--- config.mk ---
export PLATFORM = ihp-sg13g2
export DESIGN_NAME = alu_cmd_issuer
export DESIGN_NICKNAME = d
export VERILOG_FILES = /design/src/rtl/alu_cmd_issuer.sv
export SDC_FILE = /design/constraint.sdc
export NUM_CORES = 1
export LEC_CHECK = 0
export BUFFER_PORTS_ARGS = -buffer_cell sg13g2_buf_2
export CAP_MARGIN = 20
export CORE_ASPECT_RATIO = 1.25
export CORE_MARGIN = 20
export CORE_UTILIZATION = 30
export DETAILED_ROUTE_END_ITERATION = 6
export HOLD_SLACK_MARGIN = 0.05
export PLACE_DENSITY = 0.6
export SLEW_MARGIN = 10
export SYNTH_ARGS = -nofsm -noshare
export SYNTH_HDL_FRONTEND = slang
export SYNTH_SLANG_ARGS = --single-unit
--- constraint.sdc ---
create_clock -name clk -period 1.05 [get_ports clk]
set_input_delay 0.105 -clock clk [delete_from_list [all_inputs] [get_ports clk]]
set_output_delay 0.105 -clock clk [all_outputs]
set_load 0.03 [all_outputs]
--- src/rtl/alu_cmd_issuer.sv ---
// Command front end for the 4-bit ALU: tagged request FIFO, issue/capture FSM, response channel.
// Optional build macro ALU_CMD_ACC_EN adds cmd_acc and an accumulator feeding alu_b.
module alu_cmd_issuer #(
  parameter int DEPTH = 4,
  parameter int TAG_W = 2,
  localparam int CNT_W = $clog2(DEPTH + 1)
) (
  input  logic             clk,
  input  logic             rst_n,
  input  logic             cmd_valid,
  output logic             cmd_ready,
  input  logic [3:0]       cmd_a,
  input  logic [3:0]       cmd_b,
  input  logic [2:0]       cmd_op,
  input  logic [TAG_W-1:0] cmd_tag,
`ifdef ALU_CMD_ACC_EN
  input  logic             cmd_acc,
`endif
  output logic [3:0]       alu_a,
  output logic [3:0]       alu_b,
  output logic [2:0]       alu_op,
  input  logic [3:0]       alu_result,
  input  logic             alu_carry,
  output logic             rsp_valid,
  input  logic             rsp_ready,
  output logic [3:0]       rsp_result,
  output logic             rsp_carry,
  output logic [TAG_W-1:0] rsp_tag,
  output logic             busy,
  output logic [CNT_W-1:0] fifo_count,
  output logic [1:0]       state_dbg
);

  // Both channels use valid/ready: a transfer happens on the rising edge where valid && ready;
  // the source holds its payload stable while valid is high and ready is low.

  localparam int PTR_W = (DEPTH > 1) ? $clog2(DEPTH) : 1;

  typedef enum logic [1:0] {
    ST_IDLE    = 2'd0,
    ST_ISSUE   = 2'd1,
    ST_CAPTURE = 2'd2,
    ST_WAIT    = 2'd3
  } state_t;

  state_t state;

  logic [3:0]       mem_a   [DEPTH];
  logic [3:0]       mem_b   [DEPTH];
  logic [2:0]       mem_op  [DEPTH];
  logic [TAG_W-1:0] mem_tag [DEPTH];
  logic [PTR_W-1:0] wr_ptr;
  logic [PTR_W-1:0] rd_ptr;
  logic             push;
  logic             pop;
  logic [3:0]       head_b;

  assign cmd_ready = (fifo_count != CNT_W'(DEPTH));
  assign push      = cmd_valid && cmd_ready;
  // The head entry leaves the FIFO on the edge that captures its result.
  assign pop       = (state == ST_ISSUE);
  assign busy      = (state != ST_IDLE) || (fifo_count != '0);
  assign state_dbg = state;

`ifdef ALU_CMD_ACC_EN
  logic       mem_acc [DEPTH];
  logic [3:0] acc_q;

  always_ff @(posedge clk) begin
    if (push) begin
      mem_acc[wr_ptr] <= cmd_acc;
    end
  end

  assign head_b = mem_acc[rd_ptr] ? acc_q : mem_b[rd_ptr];
`else
  assign head_b = mem_b[rd_ptr];
`endif

  // Storage needs no reset: only entries below fifo_count are ever read.
  always_ff @(posedge clk) begin
    if (push) begin
      mem_a[wr_ptr]   <= cmd_a;
      mem_b[wr_ptr]   <= cmd_b;
      mem_op[wr_ptr]  <= cmd_op;
      mem_tag[wr_ptr] <= cmd_tag;
    end
  end

  always_ff @(posedge clk or negedge rst_n) begin
    if (!rst_n) begin
      wr_ptr     <= '0;
      rd_ptr     <= '0;
      fifo_count <= '0;
    end else begin
      if (push) begin
        wr_ptr <= wr_ptr + PTR_W'(1);
      end
      if (pop) begin
        rd_ptr <= rd_ptr + PTR_W'(1);
      end
      if (push && !pop) begin
        fifo_count <= fifo_count + CNT_W'(1);
      end else if (!push && pop) begin
        fifo_count <= fifo_count - CNT_W'(1);
      end
    end
  end

  // ISSUE is the cycle the ALU inputs are stable; CAPTURE is the first cycle the response
  // is offered, and it completes there if rsp_ready is already high (3-cycle throughput).
  always_ff @(posedge clk or negedge rst_n) begin
    if (!rst_n) begin
      state      <= ST_IDLE;
      alu_a      <= '0;
      alu_b      <= '0;
      alu_op     <= '0;
      rsp_valid  <= 1'b0;
      rsp_result <= '0;
      rsp_carry  <= 1'b0;
      rsp_tag    <= '0;
`ifdef ALU_CMD_ACC_EN
      acc_q      <= '0;
`endif
    end else begin
      case (state)
        ST_IDLE: begin
          if (fifo_count != '0) begin
            alu_a  <= mem_a[rd_ptr];
            alu_b  <= head_b;
            alu_op <= mem_op[rd_ptr];
            state  <= ST_ISSUE;
          end
        end
        ST_ISSUE: begin
          rsp_result <= alu_result;
          rsp_carry  <= alu_carry;
          rsp_tag    <= mem_tag[rd_ptr];
          rsp_valid  <= 1'b1;
`ifdef ALU_CMD_ACC_EN
          acc_q      <= alu_result;
`endif
          state      <= ST_CAPTURE;
        end
        ST_CAPTURE, ST_WAIT: begin
          if (rsp_ready) begin
            rsp_valid <= 1'b0;
            state     <= ST_IDLE;
          end else begin
            state <= ST_WAIT;
          end
        end
        default: state <= ST_IDLE;
      endcase
    end
  end

endmodule

Yosys cells after proc, flatten, opt, wreduce, memory -nomap -nowiden

Memories as Yosys holds them, arrays and structs flattened. A register that Yosys moved wholly into a read port is not among the register bits.
Cells that the tools add are included.

$add $sub $neg: 4
Equal/unequal tests: 6
Multiplexer cells: 9
Reductions and logical operators: 18

Operator list:

| operator            | count |
|---|---|
| $logic_not 1->1     | 6 |
| $mux 3              | 2 |
| $pmux 2 s3          | 1 |
| $reduce_bool 2->1   | 3 |
| $add 2x1->2 const B | 2 |
| $eq 2x2->1 const B  | 2 |
| $mux 2              | 2 |
| $ne 2x2->1 const B  | 2 |
| $reduce_and 2->1    | 2 |
| $add 3x1->3 const B | 1 |
| $logic_and 1x1->1   | 3 |
| $mux 1              | 3 |
| $ne 3x3->1 const B  | 1 |
| $reduce_bool 3->1   | 1 |
| $sub 3x1->3 const B | 1 |
| $eq 2x1->1 const B  | 1 |
| $logic_not 2->1     | 1 |
| $pmux 1 s2          | 1 |
| $reduce_or 2->1     | 1 |
| $logic_or 1x1->1    | 1 |

Bits in registers: 15
Memory bits (writable): 52
Input port bits: 22
Output and inout port bits: 26
Word-level logic and storage cells: 48
Memories kept: 4

Memories:

| name    | words | bits a word | read ports | clocked after memory_dff | write ports | RTL line | source |
|---|---|---|---|---|---|---|---|
| mem_a   | 4     | 4           | 1          | 1                        | 1           | 48       | `logic [3:0] mem_a [DEPTH];` |
| mem_b   | 4     | 4           | 1          | 1                        | 1           | 49       | `logic [3:0] mem_b [DEPTH];` |
| mem_op  | 4     | 3           | 1          | 1                        | 1           | 50       | `logic [2:0] mem_op [DEPTH];` |
| mem_tag | 4     | 2           | 1          | 1                        | 1           | 51       | `logic [TAG_W-1:0] mem_tag [DEPTH];` |

Logic depth before layout (Yosys ltp)

Gate-level depths: netlist of run 1.

Depth in word-level cells: 6
Gate-level depth with buffers: 7
Depth with buffers taken out: 4

Worst setup path before layout of run 1

Ideal clock, no wire load.

Kind: register -> register
Start: register fifo_count[0]
End: memory mem_a[3][0]
Setup time: 122 ps
Arrival: 1061 ps
Data required time: 928 ps
Slack: -133 ps
Stages on the path, launching flop included: 8
Period minus slack after synthesis: 1183 ps
Cell sequence: dfrbpq_1 > buf_8 > or3_1 > buf_8 > and4_2 > buf_8 > buf_16 > mux2_1

Word-level cells in the longest chain between the ends: 4

RTL lines:

| element                      | RTL line | source |
|---|---|---|
| start: declaration           | 30       | `output logic [CNT_W-1:0] fifo_count,` |
| start signal: assignment     | 103      | `fifo_count <= fifo_count + CNT_W'(1);` |
| start signal: assignment     | 105      | `fifo_count <= fifo_count - CNT_W'(1);` |
| $ne 3x3->1                   | 58       | `assign cmd_ready = (fifo_count != CNT_W'(DEPTH));` |
| net cmd_ready                | 11       | `output logic cmd_ready,` |
| $logic_and 1x1->1            | 59       | `assign push = cmd_valid && cmd_ready;` |
| $mux 1                       | 82       | `if (push) begin` |
| $mux 1 (implied by the code) | 83       | `mem_a[wr_ptr] <= cmd_a;` |
| end: declaration             | 48       |  |

The timed path passes the listed nets, and every way through them passes these cells.

Worst setup path after layout of run 1

Start: register fifo_count[1]
End: memory mem_tag[1][0]

Word-level cells in the longest chain between the ends: 4

RTL lines:

| element                      | RTL line | source |
|---|---|---|
| $ne 3x3->1                   | 58       |  |
| $logic_and 1x1->1            | 59       |  |
| $mux 1                       | 82       |  |
| $mux 1 (implied by the code) | 86       | `mem_tag[wr_ptr] <= cmd_tag;` |
| end: declaration             | 51       |  |

Every way passes these cells.

==> impl_metrics.tcl, run 1 <==
set metrics [dict create \
    outcome "complete, but fails checks" \
    violations "fanout limit" \
    metal2_length_um 6090 \
    r2r_start "fifo_count[1]$_DFFE_PN0P_" \
    min_period_ns 1.03 \
    clockBufferDepth 2 \
    via_count 2086 \
    netlist_top_cells_count "dfrbpq_1 (80), mux2_1 (67), mux4_1 (13), nand3_1 (7)" \
    die-width_um 171 \
    synth.ff_latch_count 80 \
    worstPathCellList "or3_1 > buf_2 > and4_1 > buf_4 > mux2_1" \
    max_freq_mhz 971 \
    drcViolationCount 0 \
    rows 42 \
    leakage_nw 836 \
    setup_tns_ns 0 \
    setup_violations 0 \
    placed_area_um2 7240 \
    utilization_pct 40.8 \
    peakVddDrop_uv 14600 \
    final_layout_size_suffix_gt1_share_pct 24.4 \
    core_area_um2 20800 \
    r2r_end "mem_tag[1][0]$_DFFE_PP_" \
    synth_ff_type "dfrbpq_1" \
    metal4_length_um 43 \
    max_slew_margin_pct 89.1 \
    clkSinkCount 80 \
    cp.arrival_ns 1.21 \
    setup_slack_ns 0.0205 \
    cts_buffers 17 \
    worst_pin_slew_ns 0.273 \
    io_pins 48 \
    nWellTaps 0 \
    synth_area_um2 6460 \
    worstPathRequired_ns 1.23 \
    wl_metal3_um 4520 \
    yosys_warnings 1 \
    dp_hpwl_um 8020 \
    fin_crit_sh_pct 98.0 \
    critical_path.max_stage_delay_ns 0.22 \
    drt-vias-per-instance 5.42 \
    drv_fanout 1 \
    synth.most_common_cell "dfrbpq_1" \
    maxCapViolations 0 \
    hold_violations 0 \
    nets 394 \
    critical_path.endpoint "mem_tag[1][0]$_DFFE_PP_" \
    insertion_delay_ns 0.30 \
    cts_max_level 4 \
    powerDensity_nw_per_um2 1690 \
    ant_nets 0 \
    place_ws_ns 0.00977 \
    io_buffers 47 \
    crit_slowest_cell "dfrbpq_2" \
    place_congestion 0.472 \
    rrSetupSlack_ns 0.02 \
    maxSlewViolCount 0 \
    cts_root_buf "buf_8" \
    die_height_um 204 \
    synth_area_leaders "dfrbpq_1 (61%), mux2_1 (19%), mux4_1 (7.7%)" \
    n_antenna_cell 0 \
    avgSynthCellArea_um2 28.7 \
    final_area_um2 8500 \
    firstDrtPassIters 4 \
    netlist_instances 225 \
    routedWlPerCell_um 27.7 \
    overflow 0 \
    r2r_cells 5 \
    rsz0062_at_grt "true" \
    fin_skew_ns 0.00575 \
    drt_wl_total_um 10600 \
    grt_pass1_wl_um 16400 \
    first_global_vias 2334 \
    power_mw 14.4 \
    path_class "reg2reg" \
    antenna_found_initial 0 \
    hp-class "in2async" \
    yosysUniqueCellTypes 27 \
    clk_pin_slew_ns 0.03 \
    path_max_fanout 7 \
    grtUsageTotal_pct 4.33 \
    cts_tree "done" \
    synth.yosys.seq_area_share_pct 60.6 \
    drtIter0Drc 54 \
    yosysTopAreaCellShare_pct 60.6 \
    crit_start "fifo_count[1]$_DFFE_PN0P_" \
    die_area_um2 35000 \
    end_kind "register" \
    grt_max_degree 17 \
    initial_core_util_pct 31.1 \
    start_kind "register" \
    synth_top_area_cell "dfrbpq_1" \
    area_growth_pct 31.4 \
]
-- placed cells by master (no fill, tap or decap) --
master / count
or3_1: 1
xnor2_1: 6
mux2_1: 67
o21ai_1: 3
nor3_2: 1
buf_4: 6
buf_1: 25
mux2_2: 3
or2_2: 1
a21o_1: 1
buf_8: 8
nand2b_1: 4
a22oi_1: 2
dlygate4sd3_1: 19
nand3_1: 7
buf_2: 53
buf_16: 16
nand2_1: 3
and4_1: 1
or2_1: 1
mux4_1: 13
inv_1: 1
nor2b_1: 3
inv_2: 1
nor2_1: 4
and4_2: 2
nand3b_1: 1
dfrbpq_1: 77
dfrbpq_2: 3
tiehi: 52
-- metrics by stage --
step	hold WS (ns)	instances
after CTS	0.162	384
after global routing	0.167	385
after global placement	0.285	331
after detailed placement	0.288	331
after floorplan	0.202	276
final	0.176	385
-- repair_timing --
action / 4_1_cts / 5_1_grt
endpoints found under the setup margin: 1 / 54
pin swaps: 1 / 0
resized for setup: 4 / 8
gates cloned: 0 / 0
hold buffers: 19 / 0
endpoints found under the hold margin: 60 / 0
setup buffers: 2 / 1
-- cell type report --
type / instances / area [µm²]
Sequential cell: 80 / 3920
Timing Repair Buffer: 95 / 1120
Fill cell: 1237 / 12300
Clock buffer: 32 / 858
Inverter: 2 / 12.7
Multi-Input combinational cell: 124 / 2210
Tie cell: 52 / 377
-- worst min path at each step --
| stage | start | end | slack [ns] |
|---|---|---|---|
| 4_1_cts | rst_n | wr_ptr[0]$_DFFE_PN0P_ | 0.16 |
| 5_1_grt | rst_n | wr_ptr[0]$_DFFE_PN0P_ | 0.17 |
| 3_5_place_dp | rd_ptr[1]$_DFFE_PN0P_ | rd_ptr[1]$_DFFE_PN0P_ | 0.29 |
| 2_1_floorplan | rst_n | alu_a[0]$_DFFE_PN0P_ | 0.20 |
| 6_report | rst_n | wr_ptr[0]$_DFFE_PN0P_ | 0.18 |
| 3_3_place_gp | rd_ptr[1]$_DFFE_PN0P_ | rd_ptr[1]$_DFFE_PN0P_ | 0.29 |
-- per-layer routing --
metal   up-vias  global-route usage (%)  share of wire [%]
Metal1     1143                       -                  -
Metal2      931                    11.1                 57
Metal3       12                    6.67                 42
Metal4        0                       0               0.40
Metal5        -                       0                  0
-- cells by family (layout without fill, tap and decap cells) --
family | Yosys count | count (layout) | share of synthesized area [%]
muxes | 83 | 83 | 27.4
DFF | 80 | 80 | 60.6
and+or+nand+nor | 29 | 29 | 4.32
buffers and inverters | 20 | 129 | 5.22
AOI/OAI and AO/OA | 6 | 6 | 0.953
xor gates and xnor gates | 6 | 6 | 1.35
other | 1 | 52 | 0.112
-- registers in the layout, indices dropped and copies added (netlist names), 2 cells and up --
name,flops
mem_op,12
alu_op,3
mem_a,16
mem_b,16
rd_ptr,2
mem_tag,8
alu_b,4
rsp_tag,2
wr_ptr,2
fifo_count,3
rsp_result,4
alu_a,4
state_dbg,2
-- where the power goes --
group	switching, mW	internal (mW)
Sequential	0.574	6.31
Clock	0.997	2.44
Combinational	1.62	2.43
Total	3.19	11.2
-- worst max-delay path, delay by kind of cell, from the launching register on --
kind	cells	cell delay, ns
buffers and inverters	2	0.23
DFF	1	0.22
muxes	1	0.16
and+or+nand+nor	2	0.30
(Power assumes the default switching activity.)
==> run 2, diff against run 1 <==
==> constraint.sdc (replaced) <==
create_clock -name clk -period 1.05 [get_ports clk]
set_input_delay 0.1575 -clock clk [delete_from_list [all_inputs] [get_ports clk]]
set_output_delay 0.1575 -clock clk [all_outputs]
set_load 0.03 [all_outputs]
==> run 2 against run 1 <==
Compared with the run above: the flow finishes with violations (fanout limit, setup timing); power grew 0.96%; design area down 0.83%; setup slack got worse by 0.034 ns; core utilization is 0.34 points lower; largest cell class unchanged.
==> impl_metrics.tcl, run 2 (synthesized netlist as in run 1, its figures left out) <==
set metrics [dict create \
    outcome "complete, but fails checks" \
    violations "fanout limit, setup timing" \
    setup_violations 3 \
    end_kind "output pin" \
    routedWlPerCell_um 28.9 \
    wl_metal3_um 4510 \
    rsz0062_at_grt "true" \
    fin_crit_sh_pct 101 \
    final_area_um2 8420 \
    antenna_found_initial 0 \
    min_period_ns 1.06 \
    firstDrtPassIters 4 \
    worstPathRequired_ns 0.89 \
    grtUsageTotal_pct 4.56 \
    maxCapViolations 0 \
    hp-class "in2reg" \
    setup_tns_ns -0.0152 \
    multi_input_area_um2 2210 \
    drcViolationCount 0 \
    overflow 0 \
    maxSlewViolCount 0 \
    placed_area_um2 7280 \
    utilization_pct 40.5 \
    place_congestion 0.470 \
    drv_fanout 1 \
    initial_core_util_pct 31.1 \
    via_count 2078 \
    top_regs "mem_a: 16 flops, mem_b: 16 flops, mem_op: 12 flops" \
    max_slew_margin_pct 92.0 \
    cts_max_level 4 \
    cts_tree "done" \
    leakage_nw 842 \
    core_area_um2 20800 \
    io_pins 48 \
    io_buffers 47 \
    layout_commonest_cell "dfrbpq_1" \
    clockBufferDepth 2 \
    dr.max_layer_used "Metal4" \
    max_freq_mhz 941 \
    clkSinkCount 80 \
    path_class "reg2out" \
    fin_skew_ns 0.00849 \
    rows 42 \
    place_ws_ns 0.0177 \
    nWellTaps 0 \
    cts_root_buf "buf_8" \
    clk_pin_slew_ns 0.03 \
    insertion_delay_ns 0.30 \
    metal2_length_um 6370 \
    grt_pass1_wl_um 16800 \
    hold_violations 0 \
    area_growth_pct 30.3 \
    setup_slack_ns -0.0131 \
    cp.arrival_ns 0.91 \
    placed_cells 333 \
    die_height_um 204 \
    ant_nets 0 \
    n_antenna_cell 0 \
    fill_cells 1225 \
    path_max_fanout 4 \
    nets 387 \
    drtIter0Drc 84 \
    start_kind "register" \
    final_layout_size_suffix_gt1_share_pct 25.7 \
    first_global_vias 2345 \
    peakVddDrop_uv 11100 \
    drt-vias-per-instance 5.50 \
    die_area_um2 35000 \
    cts_buffers 17 \
    powerDensity_nw_per_um2 1720 \
    metal4_length_um 40 \
    layout_common_cells "dfrbpq_1 (77), mux2_1 (67), tiehi (52), buf_2 (49), buf_1 (29)" \
    instances_no_fill 378 \
    dp_hpwl_um 8200 \
    worst_pin_slew_ns 0.201 \
    grt_max_degree 17 \
    die-width_um 171 \
    ff_latch_area_um2 3920 \
    drt_wl_total_um 10900 \
]
## run 2: path summary, 6_finish.rpt
kind	slack, ns	start	cells past startpoint	end
setup / recovery	-0.01	fifo_count[2]$_DFFE_PN0P_	4	cmd_ready
hold / removal	0.08	cmd_b[2]	2	mem_b[1][2]$_DFFE_PP_
setup reg to reg	0	fifo_count[2]$_DFFE_PN0P_	7	mem_b[0][3]$_DFFE_PP_
hold reg to reg	0.32	alu_a[1]$_DFFE_PN0P_	1	alu_a[1]$_DFFE_PN0P_
max in group asynchronous	0.65	rst_n	3	rd_ptr[1]$_DFFE_PN0P_
min in group asynchronous	0.09	rst_n	1	rsp_result[3]$_DFFE_PN0P_
## run 2: critical path, cell delays in order, from the launching register on
cell and delay [ns]:
dfrbpq_2 0.20, inv_2 0.04, or3_1 0.19, buf_8 0.10, buf_8 0.08
## run 2: routing by layer
metal / up-vias / track usage, %
Metal5: - / 0
Metal4: 0 / 0
Metal3: 8 / 6.76
Metal2: 933 / 12.0
Metal1: 1137 / -
## run 2: through the flow
| step | hold WS, ns | total power, mW |
|---|---|---|
| after floorplan | 0.255 | 9.93 |
| after global placement | 0.288 | 10.9 |
| after detailed placement | 0.298 | 11.0 |
| after CTS | 0.0596 | 14.5 |
| after global routing | 0.0529 | 15.2 |
| final | 0.0774 | 14.5 |
## run 2: power by group
part,internal [mW],switching [mW]
clock,2.44,1.00
sequential,6.31,0.548
combinational,2.50,1.71
## run 2: cell type report
class / instances / area share (%)
tie cells: 52 / 4.48
multi-input cells: 124 / 26.3
repair buffers: 88 / 12.3
flip-flops and latches: 80 / 46.6
inverters: 2 / 0.151
clock buffers: 32 / 10.2
## run 2: what timing repair did
item / 4_1_cts / 5_1_grt
setup buffers: 1 / 6
hold endpoints to repair: 6 / 2
gates resized for setup: 9 / 11
pin swaps: 3 / 4
hold buffers: 6 / 1
endpoints found under the setup margin: 2 / 56
==> run 3, diff against run 2 <==
--- a/config.mk
+++ b/config.mk
@@ -11,9 +11,11 @@
 export CORE_MARGIN = 20
 export CORE_UTILIZATION = 30
 export DETAILED_ROUTE_END_ITERATION = 6
+export GPL_TIMING_DRIVEN = 1
 export HOLD_SLACK_MARGIN = 0.05
 export PLACE_DENSITY = 0.6
 export SLEW_MARGIN = 10
 export SYNTH_ARGS = -nofsm -noshare
 export SYNTH_HDL_FRONTEND = slang
 export SYNTH_SLANG_ARGS = --single-unit
+export TNS_END_PERCENT = 20
==> run 3 against run 2 <==
Compared with the run above: the flow still finishes with violations (fanout limit, setup timing); design area down 0.11%; via count up 1.6%; fmax up 0.27%; combinational power down 1%; sequential cell count unchanged; power down 0.16%; sequential share of layout area up 0.050 points; cell count up 2.1%; first-iteration DRC count up 21%; core utilization about the same; register-to-register slack better by 0.05 ns; die area unchanged; critical endpoint is now busy; largest cell class unchanged; highest routed layer unchanged.
==> impl_metrics.tcl, run 3 (synthesized netlist as in run 1, its figures left out) <==
set metrics [dict create \
    fin_skew_ns 0.00552 \
    hold_violations 0 \
    grtUsageTotal_pct 4.49 \
    maxCapViolations 0 \
    first_global_vias 2298 \
    nets 395 \
    cts_tree "done" \
    die-width_um 171 \
    antenna_found_initial 0 \
    whs_ns 0.0761 \
    violations "fanout limit, setup timing" \
    grt_max_degree 17 \
    drt_wl_total_um 11100 \
    fill_cells 1233 \
    powerDensity_nw_per_um2 1720 \
    max_slew_margin_pct 90.3 \
    start_kind "register" \
    worstPathRequired_ns 0.89 \
    layout_commonest_cell "dfrbpq_1" \
    drv_fanout 1 \
    path_max_fanout 4 \
    die_area_um2 35000 \
    utilization_pct 40.5 \
    drt-vias-per-instance 5.47 \
    io_pins 48 \
    n_antenna_cell 0 \
    max_freq_mhz 943 \
    dp_hpwl_um 8230 \
    setup_tns_ns -0.0103 \
    insertion_delay_ns 0.30 \
    fin_crit_sh_pct 101 \
    end_kind "output pin" \
    clockBufferDepth 2 \
    ant_nets 0 \
    overflow 0 \
    clk_pin_slew_ns 0.03 \
    leakage_nw 841 \
    layout_common_cells "dfrbpq_1 (77), mux2_1 (67), buf_2 (53), tiehi (52), buf_1 (37)" \
    firstDrtPassIters 4 \
    path_class "reg2out" \
    area_growth_pct 30.2 \
    hp-class "in2reg" \
    drtIter0Drc 102 \
    rows 42 \
    maxSlewViolCount 0 \
    drcViolationCount 0 \
    io_buffers 47 \
    rsz0062_at_grt "true" \
    nWellTaps 0 \
    final_layout_size_suffix_gt1_share_pct 25.1 \
    min_period_ns 1.06 \
    grt_pass1_wl_um 16700 \
    clkSinkCount 80 \
    peakVddDrop_uv 10600 \
    setup_violations 1 \
    routedWlPerCell_um 28.7 \
    worst_pin_slew_ns 0.243 \
    setup_slack_ns -0.0103 \
    cts_root_buf "buf_8" \
    cts_max_level 4 \
    cts_buffers 17 \
    top_regs "mem_a: 16 flops, mem_b: 16 flops, mem_op: 12 flops" \
    cp.arrival_ns 0.90 \
    placed_cells 333 \
    via_count 2112 \
    instances_no_fill 386 \
    core_area_um2 20800 \
    initial_core_util_pct 31.1 \
    die_height_um 204 \
    place_congestion 0.475 \
    outcome "complete, but fails checks" \
]
-- run 3: cell count changes in the layout (fill, tap and decap cells not counted), sizes merged --
cell / change
buf: +8
-- run 3: metrics by stage --
stage                     total power, mW  worst slack (ns)  area, µm²
after global routing                 15.1            -0.109       8420
after CTS                            14.5           -0.0258       8290
after floorplan                      9.93           -0.0326       6840
after global placement               10.9            0.0475       7230
after detailed placement             10.9            0.0133       7230
final                                14.5           -0.0103       8420
-- run 3: cell type report --
cell class	instances	area [µm²]	area share, %
clock buffers	32	858	10.2
inverters	2	12.7	0.151
multi-input cells	124	2210	26.3
flip-flops and latches	80	3920	46.6
tie cells	52	377	4.48
repair buffers	96	1030	12.2
-- run 3: timing repair --
| item | CTS | global route |
|---|---|---|
| gates resized for setup | 9 | 10 |
| hold buffers | 5 | 2 |
| setup endpoints to repair | 3 | 66 |
| endpoints found under the hold margin | 5 | 2 |
| pin swaps | 2 | 1 |
| setup buffers | 8 | 7 |
-- run 3: metal layers --
layer	routed length (µm)	share of wire (%)	GRT usage, %	vias up
Metal1	-	-	-	1150
Metal2	6510	59	12.0	947
Metal3	4510	41	6.51	15
Metal4	69	0.62	0	0
Metal5	0	0	0	-
-- run 3: report_power, final --
group	switching [mW]	internal (mW)
sequential	0.574	6.31
clock	1.01	2.44
combinational	1.68	2.47
total	3.26	11.2
-- run 3: critical path: stages, from the launching register on --
cell and delay (ns):
dfrbpq_2 0.19, buf_8 0.08, nor3_2 0.08, buf_2 0.10
nand2_2 0.06, buf_8 0.09
-- run 3: worst paths after layout --
path	from	endpoint	slack, ns	depth (start not counted)
max in group asynchronous	rst_n	alu_b[2]$_DFFE_PN0P_	0.67	2
min in group asynchronous	rst_n	fifo_count[2]$_DFFE_PN0P_	0.09	1
worst min register to register	alu_op[1]$_DFFE_PN0P_	alu_op[1]$_DFFE_PN0P_	0.31	1
worst max register to register	state_dbg[1]$_DFFE_PN0P_	alu_a[2]$_DFFE_PN0P_	0.05	4
worst min-delay path	cmd_b[0]	mem_b[0][0]$_DFFE_PP_	0.08	2
worst max-delay path	fifo_count[1]$_DFFE_PN0P_	busy	-0.01	5
